Note: the PDK is modified. The flow below ran on IHP SG13G2 with a modified .lib file, in which the cells' delays, pin capacitances and power were randomly rescaled. The results are therefore not those of the original IHP SG13G2. The other PDK files (.lef, .gds, wire RC) are unchanged.

===== config.mk =====
export PLATFORM = ihp-sg13g2
export DESIGN_NAME = bus_reg_slave
export DESIGN_NICKNAME = d
export VERILOG_FILES = /design/src/rtl/bus_reg_slave.sv
export SDC_FILE = /design/constraint.sdc
export NUM_CORES = 1
export LEC_CHECK = 0
export ABC_AREA = 1
export BUFFER_PORTS_ARGS = -buffer_cell sg13g2_buf_4
export CAP_MARGIN = 10
export CORE_UTILIZATION = 55
export DETAILED_ROUTE_END_ITERATION = 8
export LIB_FILES = /design/modified/sg13g2_stdcell_typ_1p20V_25C.lib
export PLACE_DENSITY = 0.75
export SYNTH_ARGS = -nofsm -noshare
export SYNTH_HDL_FRONTEND = slang
export SYNTH_SLANG_ARGS = --single-unit

===== constraint.sdc =====
create_clock -name i_clk -period 2.3 [get_ports i_clk]
set_input_delay 0.115 -clock i_clk [delete_from_list [all_inputs] [get_ports i_clk]]
set_output_delay 0.115 -clock i_clk [all_outputs]
set_load 0.005 [all_outputs]

===== src/rtl/bus_reg_slave.sv =====
// rtl/bus_reg_slave.sv - register-bank bus slave with fixed-latency read responses
//
// Purpose: terminates the slave side of the communication bus. Writes land in
// one cycle; reads return a value snapshotted at acceptance after READ_LATENCY
// edges, held until the master handshakes with i_ready. The top address
// (NUM_REGS-1) is a read-only status word {drop_cnt, err_cnt}; writing it
// clears both counters.
//
// Ports:
//   i_clk        - clock, all state changes on the rising edge
//   i_reset      - synchronous active-high reset
//   i_addr       - request word address
//   i_write_data - write payload
//   i_write      - 1 = write, 0 = read (qualified by i_valid)
//   i_valid      - request present this cycle
//   i_ready      - master accepts the read response this cycle
//   o_read       - read response valid (registered)
//   o_read_data  - read response payload (registered)

module bus_reg_slave #(
  parameter int DATA_WIDTH   = 32,
  parameter int ADDR_WIDTH   = 16,
  parameter int NUM_REGS     = 16,
  parameter int READ_LATENCY = 2
) (
  input  logic                  i_clk,
  input  logic                  i_reset,
  input  logic [ADDR_WIDTH-1:0] i_addr,
  input  logic [DATA_WIDTH-1:0] i_write_data,
  input  logic                  i_write,
  input  logic                  i_valid,
  input  logic                  i_ready,
  output logic                  o_read,
  output logic [DATA_WIDTH-1:0] o_read_data
);

  localparam int HW = DATA_WIDTH / 2;
  localparam int IW = (NUM_REGS > 2) ? $clog2(NUM_REGS - 1) : 1;
  localparam int CW = (READ_LATENCY > 2) ? $clog2(READ_LATENCY) : 1;

  // Address constants carry one extra bit so NUM_REGS == 2**ADDR_WIDTH still fits.
  localparam int unsigned          STAT_I      = NUM_REGS - 1;
  localparam logic [ADDR_WIDTH:0]  L_STAT      = STAT_I[ADDR_WIDTH:0];
  localparam int unsigned          WAIT_I      = (READ_LATENCY >= 2) ? READ_LATENCY - 2 : 0;
  localparam logic [CW-1:0]        L_WAIT_INIT = WAIT_I[CW-1:0];

  typedef enum logic [1:0] {
    S_IDLE = 2'd0,
    S_WAIT = 2'd1,
    S_RESP = 2'd2
  } state_t;

  state_t                r_state;
  logic [CW-1:0]         r_wait_cnt;
  logic [DATA_WIDTH-1:0] r_snap;
  logic [DATA_WIDTH-1:0] r_regs [NUM_REGS-1];
  logic [HW-1:0]         r_drop_cnt;
  logic [HW-1:0]         r_err_cnt;

  logic [ADDR_WIDTH:0]   w_addr_ext;
  logic                  w_is_reg;
  logic                  w_is_stat;
  logic [IW-1:0]         w_idx;
  logic [DATA_WIDTH-1:0] w_rd_val;

  assign w_addr_ext = {1'b0, i_addr};
  assign w_is_reg   = (w_addr_ext < L_STAT);
  assign w_is_stat  = (w_addr_ext == L_STAT);
  assign w_idx      = i_addr[IW-1:0];

  // Value a read accepted this cycle returns; counters are pre-edge values.
  always_comb begin
    w_rd_val = '0;
    if (w_is_reg)
      w_rd_val = r_regs[w_idx];
    else if (w_is_stat)
      w_rd_val = {r_drop_cnt, r_err_cnt};
  end

  always_ff @(posedge i_clk) begin
    if (i_reset) begin
      r_state     <= S_IDLE;
      r_wait_cnt  <= '0;
      r_snap      <= '0;
      r_drop_cnt  <= '0;
      r_err_cnt   <= '0;
      o_read      <= 1'b0;
      o_read_data <= '0;
      for (int i = 0; i < NUM_REGS - 1; i++)
        r_regs[i] <= '0;
    end else begin
      // Any request outside IDLE is lost; the clear below only happens in IDLE.
      if (r_state != S_IDLE && i_valid && !(&r_drop_cnt))
        r_drop_cnt <= r_drop_cnt + 1'b1;

      case (r_state)
        S_IDLE: begin
          if (i_valid) begin
            if (i_write) begin
              if (w_is_reg) begin
                r_regs[w_idx] <= i_write_data;
              end else if (w_is_stat) begin
                r_drop_cnt <= '0;
                r_err_cnt  <= '0;
              end else if (!(&r_err_cnt)) begin
                r_err_cnt <= r_err_cnt + 1'b1;
              end
            end else begin
              r_snap <= w_rd_val;
              if (!w_is_reg && !w_is_stat && !(&r_err_cnt))
                r_err_cnt <= r_err_cnt + 1'b1;
              if (READ_LATENCY == 1) begin
                r_state     <= S_RESP;
                o_read      <= 1'b1;
                o_read_data <= w_rd_val;
              end else begin
                r_state    <= S_WAIT;
                r_wait_cnt <= L_WAIT_INIT;
              end
            end
          end
        end

        S_WAIT: begin
          if (r_wait_cnt == '0) begin
            r_state     <= S_RESP;
            o_read      <= 1'b1;
            o_read_data <= r_snap;
          end else begin
            r_wait_cnt <= r_wait_cnt - 1'b1;
          end
        end

        S_RESP: begin
          // o_read_data is left alone so it keeps the last response value.
          if (i_ready) begin
            r_state <= S_IDLE;
            o_read  <= 1'b0;
          end
        end

        default: begin
          r_state <= S_IDLE;
          o_read  <= 1'b0;
        end
      endcase
    end
  end

endmodule


===== ihp-sg13g2_excerpts/config.mk =====
# Some lines of ihp-sg13g2/config.mk
# The design's config.mk overrides what is set with ?=.
export DONT_USE_CELLS += \
sg13g2_lgcp_1 \
sg13g2_sighold \
sg13g2_slgcp_1 \
sg13g2_dfrbp_2
export IO_PLACER_V ?= Metal2
export IO_PLACER_H ?= Metal3
export MIN_ROUTING_LAYER    ?= Metal2
export MAX_ROUTING_LAYER    ?= Metal5

===== ihp-sg13g2_excerpts/tech.lef =====
# Some lines of ihp-sg13g2/lef/sg13g2_tech.lef
LAYER Metal1
  TYPE ROUTING ;
  DIRECTION HORIZONTAL ;
  PITCH 0.42 ;
  WIDTH 0.16 ;
END Metal1
LAYER Metal2
  TYPE ROUTING ;
  DIRECTION VERTICAL ;
  PITCH 0.48 ;
  WIDTH 0.20 ;
END Metal2
LAYER Metal3
  TYPE ROUTING ;
  DIRECTION HORIZONTAL ;
  PITCH 0.42 ;
  WIDTH 0.20 ;
END Metal3
LAYER Metal4
  TYPE ROUTING ;
  DIRECTION VERTICAL ;
  PITCH 0.48 ;
  WIDTH 0.20 ;
END Metal4
LAYER Metal5
  TYPE ROUTING ;
  DIRECTION HORIZONTAL ;
  PITCH 0.42 ;
  WIDTH 0.20 ;
END Metal5
# Some lines of ihp-sg13g2/lef/sg13g2_stdcell.lef
SITE CoreSite
  CLASS CORE ;
  SIZE 0.48 BY 3.78 ;
END CoreSite

===== ihp-sg13g2_excerpts/setRC.tcl =====
# Some lines of ihp-sg13g2/setRC.tcl
# Resistance in kohm and capacitance in pF, per um of wire. Final timing uses extracted values instead.
set_layer_rc -layer Metal2 -resistance 2.53519E-03 -capacitance 1.69121E-04
set_layer_rc -layer Metal3 -resistance 1.54329E-03 -capacitance 1.82832E-04
set_layer_rc -layer Metal4 -resistance 6.31424E-04 -capacitance 1.66454E-04
set_layer_rc -layer Metal5 -resistance 6.84051E-04 -capacitance 8.57431E-05
set_wire_rc -signal -resistance 2.07259E-03 -capacitance 1.73072E-04
set_wire_rc -clock -resistance 2.48603E-03 -capacitance 1.44812E-04

===== ihp-sg13g2_excerpts/modified/cells.lib =====
/* modified .lib (not the original values) */
/* Excerpt of the modified library that the flow read. It holds, for a selection of cell families,
   the type with the most total area after synthesis. It also covers part of the worst setup path
   after synthesis. Some of that path's arcs have their delay table, with only the index points near
   the path's slews and loads. Further tables are examples, with their first few index points only.
   Other cells, attributes and tables are omitted. */
/* /design/modified/sg13g2_stdcell_typ_1p20V_25C.lib (modified) */
library (sg13g2_stdcell_typ_1p20V_25C) {
  delay_model : table_lookup;
  capacitive_load_unit (1,pf);
  leakage_power_unit : "1pW";
  time_unit : "1ns";
  voltage_unit : "1V";
  nom_voltage : 1.2;
  power_lut_template (POWER_7x7ds1) {
    variable_1 : input_transition_time;
    variable_2 : total_output_net_capacitance;
  }
  lu_table_template (TIMING_DELAY_7x7ds1) {
    variable_1 : input_net_transition;
    variable_2 : total_output_net_capacitance;
  }
  power_lut_template (passive_POWER_7x1ds1) {
    variable_1 : input_transition_time;
  }
  cell (sg13g2_a21oi_1) {
    area : 9.072;
    cell_leakage_power : 218.651;
    pin (Y) {
      direction : "output";
      function : "!((A1*A2)+B1)";
      max_capacitance : 0.3;
      timing () {
        related_pin : "A1";
        timing_sense : negative_unate;
        timing_type : combinational;
        cell_rise (TIMING_DELAY_7x7ds1) {
          index_1 ("0.0186, 0.0966");
          index_2 ("0.001, 0.0234, 0.039");
          values ( \
            "0.0647361, 0.24661, 0.370856", \
            "0.100254, 0.291404, 0.416234" \
          );
        }
      }
    }
    pin (A1) {
      direction : "input";
      capacitance : 0.0022303;
      rise_capacitance : 0.00220958;
      fall_capacitance : 0.00225102;
    }
    pin (A2) {
      direction : "input";
      capacitance : 0.00225662;
      rise_capacitance : 0.00229091;
      fall_capacitance : 0.00222234;
    }
    pin (B1) {
      direction : "input";
      capacitance : 0.00212993;
      rise_capacitance : 0.00218211;
      fall_capacitance : 0.00207776;
    }
  }
  cell (sg13g2_and3_1) {
    area : 12.7008;
    cell_leakage_power : 211.193;
    pin (X) {
      direction : "output";
      function : "(A*B*C)";
      max_capacitance : 0.3;
      timing () {
        related_pin : "A";
        timing_sense : positive_unate;
        timing_type : combinational;
        cell_rise (TIMING_DELAY_7x7ds1) {
          index_1 ("0.0186, 0.0966");
          index_2 ("0.001, 0.0234");
          values ( \
            "0.128558, 0.236676", \
            "0.174031, 0.28288" \
          );
        }
      }
    }
    pin (A) {
      direction : "input";
      capacitance : 0.00215536;
      rise_capacitance : 0.00214931;
      fall_capacitance : 0.00216141;
    }
    pin (B) {
      direction : "input";
      capacitance : 0.00213725;
      rise_capacitance : 0.00217305;
      fall_capacitance : 0.00210145;
    }
    pin (C) {
      direction : "input";
      capacitance : 0.00214411;
      rise_capacitance : 0.00219012;
      fall_capacitance : 0.0020981;
    }
  }
  cell (sg13g2_buf_1) {
    area : 7.2576;
    cell_leakage_power : 271.38;
    pin (X) {
      direction : "output";
      function : "A";
      max_capacitance : 0.3;
    }
    pin (A) {
      direction : "input";
      capacitance : 0.00244446;
      rise_capacitance : 0.00247615;
      fall_capacitance : 0.00241277;
    }
  }
  cell (sg13g2_buf_4) {
    area : 14.5152;
    pin (X) {
      direction : "output";
      function : "A";
      max_capacitance : 1.2;
      timing () {
        related_pin : "A";
        timing_sense : positive_unate;
        timing_type : combinational;
        cell_fall (TIMING_DELAY_7x7ds1) {
          index_1 ("0.0186, 0.0966, 0.174");
          index_2 ("0.001, 0.0936, 0.156");
          values ( \
            "0.0680646, 0.138044, 0.176644", \
            "0.108831, 0.17991, 0.218681", \
            "0.135732, 0.209085, 0.247821" \
          );
        }
      }
    }
    pin (A) {
      direction : "input";
      capacitance : 0.00399832;
      rise_capacitance : 0.00416794;
      fall_capacitance : 0.00382872;
    }
  }
  cell (sg13g2_buf_8) {
    area : 23.5872;
    pin (X) {
      direction : "output";
      function : "A";
      max_capacitance : 2.4;
      timing () {
        related_pin : "A";
        timing_sense : positive_unate;
        timing_type : combinational;
        cell_rise (TIMING_DELAY_7x7ds1) {
          index_1 ("0.0186, 0.0966, 0.174");
          index_2 ("0.001, 0.1872");
          values ( \
            "0.0608987, 0.140295", \
            "0.10211, 0.182788", \
            "0.128921, 0.211739" \
          );
        }
        cell_fall (TIMING_DELAY_7x7ds1) {
          index_1 ("0.0186, 0.0966");
          index_2 ("0.001, 0.1872");
          values ( \
            "0.0687145, 0.140157", \
            "0.109216, 0.181977" \
          );
        }
      }
    }
    pin (A) {
      direction : "input";
      capacitance : 0.00925104;
      rise_capacitance : 0.00940556;
      fall_capacitance : 0.00909654;
    }
  }
  cell (sg13g2_dfrbpq_1) {
    area : 48.9888;
    cell_leakage_power : 959.77;
    pin (Q) {
      direction : "output";
      function : "IQ";
      max_capacitance : 0.3;
      timing () {
        related_pin : "CLK";
        timing_sense : non_unate;
        timing_type : rising_edge;
        cell_rise (TIMING_DELAY_7x7ds1) {
          index_1 ("0.0186, 0.0966, 0.174");
          index_2 ("0.001, 0.0234");
          values ( \
            "0.228216, 0.323472", \
            "0.283069, 0.379165", \
            "0.320546, 0.416465" \
          );
        }
      }
    }
    pin (CLK) {
      direction : "input";
      capacitance : 0.00207726;
      rise_capacitance : 0.00222701;
      fall_capacitance : 0.00190255;
      internal_power () {
        rise_power (passive_POWER_7x1ds1) {
          index_1 ("0.0186, 0.0966");
          values ( \
            "0.0121515, 0.0117266" \
          );
        }
      }
    }
    pin (D) {
      direction : "input";
      capacitance : 0.00106471;
      rise_capacitance : 0.00105715;
      fall_capacitance : 0.00107229;
    }
    pin (RESET_B) {
      direction : "input";
      capacitance : 0.00381499;
      rise_capacitance : 0.00382244;
      fall_capacitance : 0.00380879;
    }
    ff (IQ,IQN) {
      clear : "RESET_B'";
      clocked_on : "CLK";
      next_state : "D";
    }
  }
  cell (sg13g2_inv_1) {
    area : 5.4432;
    cell_leakage_power : 148.058;
    pin (Y) {
      direction : "output";
      function : "!(A)";
      max_capacitance : 0.3;
      timing () {
        related_pin : "A";
        timing_sense : negative_unate;
        timing_type : combinational;
        cell_rise (TIMING_DELAY_7x7ds1) {
          index_1 ("0.0186, 0.0966");
          index_2 ("0.001, 0.0234, 0.039");
          values ( \
            "0.0201534, 0.083199, 0.125574", \
            "0.0390367, 0.124831, 0.168895" \
          );
        }
      }
    }
    pin (A) {
      direction : "input";
      capacitance : 0.00301082;
      rise_capacitance : 0.00306516;
      fall_capacitance : 0.0029565;
    }
  }
  cell (sg13g2_nand2_1) {
    area : 7.2576;
    cell_leakage_power : 204.739;
    pin (Y) {
      direction : "output";
      function : "!(A*B)";
      max_capacitance : 0.3;
      internal_power () {
        related_pin : "B";
        rise_power (POWER_7x7ds1) {
          index_1 ("0.0186, 0.0966, 0.174");
          index_2 ("0.001, 0.0234, 0.039");
          values ( \
            "0.00115089, 0.00123794, 0.00122338", \
            "0.00106088, 0.00115762, 0.00116069", \
            "0.00112952, 0.00112124, 0.00114313" \
          );
        }
      }
    }
    pin (A) {
      direction : "input";
      capacitance : 0.00239532;
      rise_capacitance : 0.00242994;
      fall_capacitance : 0.0023607;
    }
    pin (B) {
      direction : "input";
      capacitance : 0.00247184;
      rise_capacitance : 0.0025697;
      fall_capacitance : 0.00237397;
    }
  }
  cell (sg13g2_nand4_1) {
    area : 10.8864;
    pin (Y) {
      direction : "output";
      function : "!(A*B*C*D)";
      max_capacitance : 0.3;
      timing () {
        related_pin : "A";
        timing_sense : negative_unate;
        timing_type : combinational;
        cell_fall (TIMING_DELAY_7x7ds1) {
          index_1 ("0.0186, 0.0966, 0.174");
          index_2 ("0.001, 0.0234, 0.039");
          values ( \
            "0.0617136, 0.255107, 0.387412", \
            "0.0899465, 0.291061, 0.423862", \
            "0.109839, 0.326965, 0.460602" \
          );
        }
      }
    }
    pin (A) {
      direction : "input";
      capacitance : 0.00238295;
      rise_capacitance : 0.00240905;
      fall_capacitance : 0.00235685;
    }
    pin (B) {
      direction : "input";
      capacitance : 0.00249858;
      rise_capacitance : 0.00257879;
      fall_capacitance : 0.00241836;
    }
    pin (C) {
      direction : "input";
      capacitance : 0.00251413;
      rise_capacitance : 0.00260489;
      fall_capacitance : 0.00242337;
    }
    pin (D) {
      direction : "input";
      capacitance : 0.00248945;
      rise_capacitance : 0.00259065;
      fall_capacitance : 0.00238826;
    }
  }
  cell (sg13g2_nor2b_2) {
    area : 12.7008;
    cell_leakage_power : 613.287;
    pin (Y) {
      direction : "output";
      function : "!(A+!B_N)";
      max_capacitance : 0.6;
    }
    pin (A) {
      direction : "input";
      capacitance : 0.00601195;
      rise_capacitance : 0.00617766;
      fall_capacitance : 0.00584625;
    }
    pin (B_N) {
      direction : "input";
      capacitance : 0.0028413;
      rise_capacitance : 0.00288852;
      fall_capacitance : 0.00279408;
    }
  }
  cell (sg13g2_nor3_2) {
    area : 16.3296;
    pin (Y) {
      direction : "output";
      function : "!(A+B+C)";
      max_capacitance : 0.6;
      timing () {
        related_pin : "C";
        timing_sense : negative_unate;
        timing_type : combinational;
        cell_rise (TIMING_DELAY_7x7ds1) {
          index_1 ("0.0186, 0.0966");
          index_2 ("0.001, 0.0468");
          values ( \
            "0.0587983, 0.321978", \
            "0.0882998, 0.359206" \
          );
        }
      }
    }
    pin (A) {
      direction : "input";
      capacitance : 0.00610527;
      rise_capacitance : 0.00603554;
      fall_capacitance : 0.006175;
    }
    pin (B) {
      direction : "input";
      capacitance : 0.00609691;
      rise_capacitance : 0.00609516;
      fall_capacitance : 0.00609865;
    }
    pin (C) {
      direction : "input";
      capacitance : 0.00590616;
      rise_capacitance : 0.00608774;
      fall_capacitance : 0.00572457;
    }
  }
  cell (sg13g2_o21ai_1) {
    area : 9.072;
    cell_leakage_power : 208.956;
    pin (Y) {
      direction : "output";
      function : "!((A1+A2)*B1)";
      max_capacitance : 0.3;
      timing () {
        related_pin : "A1";
        timing_sense : negative_unate;
        timing_type : combinational;
        cell_rise (TIMING_DELAY_7x7ds1) {
          index_1 ("0.0186, 0.0966");
          index_2 ("0.001, 0.0234");
          values ( \
            "0.0701836, 0.234808", \
            "0.100116, 0.268834" \
          );
        }
      }
      internal_power () {
        related_pin : "B1";
        rise_power (POWER_7x7ds1) {
          index_1 ("0.0186, 0.0966");
          index_2 ("0.001, 0.0234, 0.039");
          values ( \
            "0.00188149, 0.00245205, 0.00244358", \
            "0.0017111, 0.00218983, 0.00223313" \
          );
        }
      }
    }
    pin (A1) {
      direction : "input";
      capacitance : 0.00337155;
      rise_capacitance : 0.00346418;
      fall_capacitance : 0.00327892;
    }
    pin (A2) {
      direction : "input";
      capacitance : 0.0033406;
      rise_capacitance : 0.00352754;
      fall_capacitance : 0.00315366;
    }
    pin (B1) {
      direction : "input";
      capacitance : 0.00320963;
      rise_capacitance : 0.00329962;
      fall_capacitance : 0.00311964;
    }
  }
  cell (sg13g2_or4_1) {
    area : 14.5152;
    cell_leakage_power : 203.539;
    pin (X) {
      direction : "output";
      function : "(A+B+C+D)";
      max_capacitance : 0.3;
      timing () {
        related_pin : "A";
        timing_sense : positive_unate;
        timing_type : combinational;
        cell_rise (TIMING_DELAY_7x7ds1) {
          index_1 ("0.0186, 0.0966");
          index_2 ("0.001, 0.0234");
          values ( \
            "0.0668745, 0.135819", \
            "0.109524, 0.178317" \
          );
        }
      }
    }
    pin (A) {
      direction : "input";
      capacitance : 0.00230319;
      rise_capacitance : 0.00231491;
      fall_capacitance : 0.00229147;
    }
    pin (B) {
      direction : "input";
      capacitance : 0.00222246;
      rise_capacitance : 0.0022537;
      fall_capacitance : 0.00219123;
    }
    pin (C) {
      direction : "input";
      capacitance : 0.00219331;
      rise_capacitance : 0.00223868;
      fall_capacitance : 0.00214794;
    }
    pin (D) {
      direction : "input";
      capacitance : 0.00212024;
      rise_capacitance : 0.00221305;
      fall_capacitance : 0.00202743;
    }
  }
  cell (sg13g2_tiehi) {
    area : 7.2576;
    cell_leakage_power : 98.7124;
    pin (L_HI) {
      direction : "output";
      function : "1";
    }
  }
  cell (sg13g2_xor2_1) {
    area : 14.5152;
    cell_leakage_power : 299.404;
    pin (X) {
      direction : "output";
      function : "(A^B)";
      max_capacitance : 0.3;
      timing () {
        related_pin : "A";
        timing_sense : non_unate;
        timing_type : combinational;
        cell_rise (TIMING_DELAY_7x7ds1) {
          index_1 ("0.0186, 0.0966");
          index_2 ("0.001, 0.0234, 0.039");
          values ( \
            "0.0645988, 0.209734, 0.309136", \
            "0.0960736, 0.246144, 0.34587" \
          );
        }
      }
    }
    pin (A) {
      direction : "input";
      capacitance : 0.00476857;
      rise_capacitance : 0.00482533;
      fall_capacitance : 0.00471181;
    }
    pin (B) {
      direction : "input";
      capacitance : 0.00426256;
      rise_capacitance : 0.00432992;
      fall_capacitance : 0.00419519;
    }
  }
}

(results with the modified .lib)
Word level (Yosys, flattened, before mapping)
Memory sizes are Yosys's and may differ from the RTL's.
Cells that the tools add are included.
{"block": "word_totals", "inputBits": 53, "latch_bits": 0, "ramBits": 480, "word_cells": 81, "register_bits": 100, "mem_count": 1, "mem_bits_ro": 0}
{"block": "classes", "mul": 0, "div_mod_pow": 0, "bitwise_logic": 3, "magnitude_cmp": 1, "addsub": 3, "n_reduce_logical": 21, "eq_ne": 9, "n_mux": 36, "shifts": 0}
{"memory": "r_regs", "depth": 15, "word_bits": 32, "rd": 1, "rd_clocked_by_memory_dff": 0, "write_ports": 15, "line_no": "56", "source": "logic [DATA_WIDTH-1:0] r_regs [NUM_REGS-1];"}
{"op": "$mux 16", "n": 11}
{"op": "$mux 32", "n": 3}
{"op": "$add 16x1->16 const B", "n": 2}
{"op": "$reduce_and 16->1", "n": 2}
{"op": "$reduce_or 32->1", "n": 1}
{"op": "$eq 16x4->1 const B", "n": 1}
{"op": "$lt 16x4->1 const B", "n": 1}
{"op": "$mux 1", "n": 14}
{"op": "$ne 2x2->1 const B", "n": 5}
{"op": "$reduce_and 3->1", "n": 3}
{"op": "$mux 2", "n": 4}
{"op": "$pmux 2 s3", "n": 1}
{"op": "$reduce_bool 2->1", "n": 3}
{"op": "$reduce_and 5->1", "n": 1}
{"op": "$logic_and 1x1->1", "n": 4}
{"op": "$logic_not 1->1", "n": 4}
{"op": "$mux 4", "n": 1}
{"op": "$reduce_and 4->1", "n": 1}
{"op": "$ne 3x3->1 const B", "n": 1}
{"op": "$not 1->1", "n": 3}
{"op": "$pmux 1 s3", "n": 1}
{"op": "$eq 2x1->1 const B", "n": 1}
{"op": "$eq 2x2->1 const B", "n": 1}
{"op": "$logic_not 2->1", "n": 1}
{"op": "other kinds (3)", "n": 3}

Depth between registers and ports, before layout
{"block": "logic_depth", "depth_word": 9, "depth_mapped": 17}

Least setup slack after synthesis
Ideal clock, no wire load.
{"block": "synth_timing", "kind": "flip-flop to flip-flop", "startpoint": "reg r_err_cnt[1]", "endpoint": "reg r_err_cnt[10]", "path_stages_with_launch": 17, "arrival_time_ps": 1786, "path_buffers": 5, "path_slack_ps": 337, "path_cell_list": "dfrbpq_1 -> nand3_1 -> buf_4 -> nor3_2 -> nand4_1 -> buf_4 -> nor2b_2 -> nand4_1 -> nor2b_2 -> nand4_1 -> nand2_2 -> buf_8 -> nand2_2 -> buf_8 -> buf_16 -> nand2_2 -> nor2b_2"}
{"block": "synth_between", "elab_chain_len": 5}
{"element": "start: declaration", "line_no": "58", "source": "logic [HW-1:0] r_err_cnt;"}
{"element": "start signal: assignment", "line_no": "106", "source": "r_err_cnt <= r_err_cnt + 1'b1;"}
{"element": "start signal: assignment", "line_no": "111", "source": "r_err_cnt <= r_err_cnt + 1'b1;"}
{"element": "$add 16x1->16 / $reduce_and 16->1 (equally long branches)"}
{"element": "$mux 16 / $logic_not 1->1 (equally long branches)", "line_no": "105, 110"}
{"element": "$mux 16 / $logic_and 1x1->1 (equally long branches)", "line_no": "102, 110"}
{"element": "$mux 16 / $reduce_bool 2->1 (equally long branches)"}
{"element": "$mux 16 / $reduce_and 5->1 (equally long branches)"}
Parallel ways exist; a longest one is shown, timed or not. The select of a mux whose other input is x is not followed.
A chain may end at the register's enable or synchronous reset.

Use of the excerpt's cells after synthesis
{"cell_type": "dfrbpq_1", "n": 579, "total_area_um2": 28364.5}
{"cell_type": "o21ai_1", "n": 839, "total_area_um2": 7611.4}
{"cell_type": "nand2_1", "n": 952, "total_area_um2": 6909.2}
{"cell_type": "inv_1", "n": 359, "total_area_um2": 1954.1}
{"cell_type": "buf_1", "n": 160, "total_area_um2": 1161.2}
{"cell_type": "nand4_1", "n": 40, "total_area_um2": 435.5}
{"cell_type": "a21oi_1", "n": 36, "total_area_um2": 326.6}
{"cell_type": "buf_4", "n": 12, "total_area_um2": 174.2}
{"cell_type": "nor2b_2", "n": 11, "total_area_um2": 139.7}
{"cell_type": "buf_8", "n": 2, "total_area_um2": 47.2}
{"cell_type": "nor3_2", "n": 1, "total_area_um2": 16.3}
{"cell_type": "or4_1", "n": 1, "total_area_um2": 14.5}
{"cell_type": "xor2_1", "n": 1, "total_area_um2": 14.5}
{"cell_type": "and3_1", "n": 1, "total_area_um2": 12.7}
{"cell_type": "tiehi", "n": 1, "total_area_um2": 7.3}
{"cell_type": "other types (14)", "n": 294, "total_area_um2": 2699.8}
{"cell_type": "all cells", "n": 3289, "total_area_um2": 49888.7}

Worst setup path after synthesis, arc by arc
Ideal clock, no wire load.
{"block": "synth_launch", "kind": "flip-flop to flip-flop", "launch_clock_arrival_ns": 0.0000}
{"cell_type": "dfrbpq_1", "arc": "CLK->Q", "edge_in_out": "rise->rise", "in_slew_ns": 0.0000, "output_load_pF": 0.0108, "cell_delay_ns": 0.2567, "out_arrival_ns": 0.2567}
{"cell_type": "nand3_1", "arc": "B->Y", "edge_in_out": "rise->fall", "in_slew_ns": 0.0799, "output_load_pF": 0.0038, "cell_delay_ns": 0.0990, "out_arrival_ns": 0.3557}
{"cell_type": "buf_4", "arc": "A->X", "edge_in_out": "fall->fall", "in_slew_ns": 0.0715, "output_load_pF": 0.0135, "cell_delay_ns": 0.1052, "out_arrival_ns": 0.4609}
{"cell_type": "nor3_2", "arc": "C->Y", "edge_in_out": "fall->rise", "in_slew_ns": 0.0297, "output_load_pF": 0.0055, "cell_delay_ns": 0.0888, "out_arrival_ns": 0.5497}
{"cell_type": "nand4_1", "arc": "A->Y", "edge_in_out": "rise->fall", "in_slew_ns": 0.0928, "output_load_pF": 0.0038, "cell_delay_ns": 0.1139, "out_arrival_ns": 0.6636}
{"cell_type": "buf_4", "arc": "A->X", "edge_in_out": "fall->fall", "in_slew_ns": 0.0974, "output_load_pF": 0.0106, "cell_delay_ns": 0.1165, "out_arrival_ns": 0.7802}
{"cell_type": "nor2b_2", "arc": "A->Y", "edge_in_out": "fall->rise", "in_slew_ns": 0.0284, "output_load_pF": 0.0103, "cell_delay_ns": 0.0780, "out_arrival_ns": 0.8582}
{"cell_type": "nand4_1", "arc": "A->Y", "edge_in_out": "rise->fall", "in_slew_ns": 0.0783, "output_load_pF": 0.0088, "cell_delay_ns": 0.1527, "out_arrival_ns": 1.0109}
{"cell_type": "nor2b_2", "arc": "A->Y", "edge_in_out": "fall->rise", "in_slew_ns": 0.1492, "output_load_pF": 0.0134, "cell_delay_ns": 0.1314, "out_arrival_ns": 1.1423}
{"cell_type": "nand4_1", "arc": "A->Y", "edge_in_out": "rise->fall", "in_slew_ns": 0.1170, "output_load_pF": 0.0046, "cell_delay_ns": 0.1279, "out_arrival_ns": 1.2701}
{"cell_type": "nand2_2", "arc": "A->Y", "edge_in_out": "fall->rise", "in_slew_ns": 0.1094, "output_load_pF": 0.0094, "cell_delay_ns": 0.0624, "out_arrival_ns": 1.3326}
{"cell_type": "buf_8", "arc": "A->X", "edge_in_out": "rise->rise", "in_slew_ns": 0.0498, "output_load_pF": 0.0210, "cell_delay_ns": 0.0860, "out_arrival_ns": 1.4185}
{"cell_type": "nand2_2", "arc": "A->Y", "edge_in_out": "rise->fall", "in_slew_ns": 0.0277, "output_load_pF": 0.0091, "cell_delay_ns": 0.0523, "out_arrival_ns": 1.4708}
{"cell_type": "buf_8", "arc": "A->X", "edge_in_out": "fall->fall", "in_slew_ns": 0.0443, "output_load_pF": 0.0323, "cell_delay_ns": 0.0941, "out_arrival_ns": 1.5650}
{"cell_type": "buf_16", "arc": "A->X", "edge_in_out": "fall->fall", "in_slew_ns": 0.0310, "output_load_pF": 0.0433, "cell_delay_ns": 0.0834, "out_arrival_ns": 1.6484}
{"cell_type": "nand2_2", "arc": "A->Y", "edge_in_out": "fall->rise", "in_slew_ns": 0.0266, "output_load_pF": 0.0029, "cell_delay_ns": 0.0272, "out_arrival_ns": 1.6756}
{"cell_type": "nor2b_2", "arc": "B_N->Y", "edge_in_out": "rise->rise", "in_slew_ns": 0.0350, "output_load_pF": 0.0011, "cell_delay_ns": 0.1102, "out_arrival_ns": 1.7858}
{"block": "synth_capture", "arrival_time_ns": 1.7858, "required_time_ns": 2.1226, "path_slack_ns": 0.3368}

(results with the modified .lib)
==> results.json <==
{
  "skew_ps": 11.0,
  "pre_cts_slack_ps": 43.8,
  "die_w_um": 336,
  "rr_worst_depth": 11,
  "wl_metal3_mm": 48.8,
  "setup_viol": 0,
  "io_buffers": 85,
  "hold_viol_final": 0,
  "place_area_um2": 56500,
  "crit_path_start_kind": "flip-flop",
  "hold_start": "i_write_data[26]",
  "place.gp.congestion": 0.473,
  "syn_area_um2": 49900,
  "fin_nets": 4240,
  "grt_use_total_pct": 13.0,
  "vias": 24200,
  "fin_cells": 4193,
  "violations": "fanout limit",
  "finalPower_mw": 23.1,
  "drtIter0Drc": 1676,
  "coreArea_um2": 89700,
  "dieArea_um2": 113000,
  "syn_to_final_growth_pct": 22.2,
  "grt_start_max_net_pins": 17,
  "period_minus_slack_ps": 2110,
  "synth-seq-cells": 579,
  "finalWorstSetupSlack_ps": 192,
  "maxCapViolations": 0,
  "mostFrequentLayoutCell": "nand2_1",
  "place_inst": 4091,
  "leakage_nw": 3950,
  "wl_mm": 113,
  "hold_slack_ps": 53.3,
  "post_drt_wl_per_cell_um": 26.9,
  "worstReg2RegEnd": "r_regs[3][21]",
  "grt_overflow": 0,
  "crit_buf_inv": 6,
  "antenna_found_initial": 0,
  "layout_common_cells": "nand2_1 (952), o21ai_1 (839), dfrbpq_1 (579), tiehi (579), inv_1 (359)",
  "start_util_pct": 55.6,
  "drv_fanout": 1,
  "grt_pass1_vias": 23700,
  "arrival_ps": 2270,
  "fin_area_um2": 61000,
  "tap_cells": 0,
  "p_sw_mw": 3.49,
  "vias_per_cell": 5.76,
  "cts_buffers": 90,
  "fin_crit_sh_pct": 91.6,
  "cts_sinks": 579,
  "grt_setup_unrepaired": "no",
  "p_per_area_nw_per_um2": 378,
  "yosysWarnings": 2,
  "relSlewSlack_pct": 76.8,
  "clockBufferDepth": 3,
  "reg2reg_slack_ps": 190,
  "drv_slew": 0,
  "drc": 0,
  "top_layer": "Metal5",
  "p_int_mw": 19.6,
  "ys_seq_area_share_pct": 56.9,
  "num_rows": 79,
  "ant_nets": 0,
  "crit_path_max_fanout": 8,
  "max_stage_delay_ps": 270,
  "crit_path_end_kind": "flip-flop",
  "antenna_cells": 0,
  "drive_gt1_share_pct": 7.27,
  "crit_family": "buffers and inverters",
  "r2r-start": "r_state[0]",
  "wl_metal2_mm": 55.4,
  "pwr-share-clk_pct": 31.0,
  "fmax_mhz": 474,
  "power_switching_share_pct": 15.1,
  "setup_tns_ps": 0,
  "syn_avg_cell_area_um2": 15.2,
  "place_hpwl_mm": 85.1,
  "hp-class": "in2reg",
  "h-tree-depth": 4,
  "fin_util_pct": 68.0,
  "critPathKind": "reg2reg",
  "clock_latency_ps": 380,
  "path_cells": "nor2_1 > nand2_1 > inv_1 > nand4_1 > inv_1 > buf_8 > buf_8 > nand3_1 > buf_1 > buf_1 > o21ai_1",
  "status": "complete, but fails checks",
  "synthCells": 3289,
  "slowest_stage": "dfrbpq_1",
  "dr.pass1.iters": 5,
  "cts_tree": "done",
  "worst_ep_required_time_ps": 2460,
  "ir_drop_mv": 17.1,
  "die-height_um": 336,
  "min_to": "r_regs[11][26]",
  "worst_pin_slew_ps": 583,
  "grt_pass1_wl_mm": 170,
  "p_comb_share_pct": 3.4,
  "netlist-cell-type-count": 29,
  "power_frac_seq_pct": 65.6,
  "io_pins": 86,
  "clkSlewWorstSetupHoldPaths_ps": 30,
  "routed-wl-metal4_mm": 8.56,
  "root_buffer": "buf_16",
  "fillers": 4366,
  "whs_path_depth": 3
}
routing by layer:
layer | global-route usage (%) | up-vias
Metal3 | 20.3 | 993
Metal5 | 0 | -
Metal2 | 31.8 | 10900
Metal4 | 1.01 | 13
Metal1 | - | 12200
kinds of logic after synthesis:
family | after synthesis | synth area share [%]
and+or+nand+nor | 1205 | 18.7
AOI/OAI and AO/OA | 876 | 15.9
buffers and inverters | 627 | 8.43
DFF | 579 | 56.9
xor gates and xnor gates | 1 | 0.0291
other | 1 | 0.0145
layout make-up:
cell class | count | area [um^2] | share of cell area, %
Sequential cell | 579 | 28400 | 46.5
Multi-Input combinational cell | 2082 | 17300 | 28.4
Timing Repair Buffer | 486 | 4650 | 7.63
Clock buffer | 97 | 4400 | 7.22
Tie cell | 579 | 4200 | 6.89
Inverter | 369 | 2030 | 3.32
Clock inverter | 1 | 10.9 | 0.0179
Yosys cell counts, drive strengths merged:
master / instances / share of area (%)
a21o: 1 / 0.025
a21oi: 36 / 0.65
and2: 1 / 0.018
and3: 1 / 0.025
buf: 258 / 4.4
dfrbpq: 579 / 57
inv: 369 / 4.1
nand2: 965 / 14
nand2b: 38 / 0.69
nand3: 118 / 2.1
nand3b: 1 / 0.025
nand4: 40 / 0.87
nor2: 15 / 0.23
nor2b: 17 / 0.39
nor3: 4 / 0.087
nor4: 4 / 0.087
o21ai: 839 / 15
or4: 1 / 0.029
tiehi: 1 / 0.015
xor2: 1 / 0.029
power groups by stage:
stage | combinational, mW | sequential [mW] | clock, mW
floorplan | 0.407 | 15.3 | 0
global placement | 0.740 | 15.3 | 0
detailed placement | 0.743 | 15.3 | 0
CTS | 0.752 | 15.1 | 7.17
global route | 0.868 | 15.1 | 7.53
finish | 0.780 | 15.1 | 7.15
how the worst max path moves through the flow:
stage,start,endpoint,slack [ps],depth (start not counted)
floorplan,r_err_cnt[1],r_err_cnt[10],340,16
global placement,i_addr[12],r_regs[11][3],60,17
detailed placement,i_addr[12],r_regs[11][4],40,17
CTS,r_err_cnt[1],r_err_cnt[7],160,12
global route,r_err_cnt[1],r_err_cnt[6],6,12
finish,r_state[0],r_regs[3][21],190,11
state kept, by name (all words and copies together) (netlist names):
register / count
r_state: 2
r_err_cnt: 16
o_read: 1
r_drop_cnt: 16
o_read_data: 32
r_regs: 480
r_snap: 32
worst register-to-register path, delay by kind of cell (launching register included):
kind                   cells  stage delay, ps
AO/OA/AOI/OAI              1             170
buffers and inverters      6             890
flip-flops                 1             270
AND/OR/NAND/NOR            4             560
timing repair:
item	CTS	global route
setup buffers	0	1
hold buffers	3	0
setup endpoints to repair	0	12
gates resized for setup	0	1
endpoints found under the hold margin	3	0
Power figures use the tool's default switching activity.
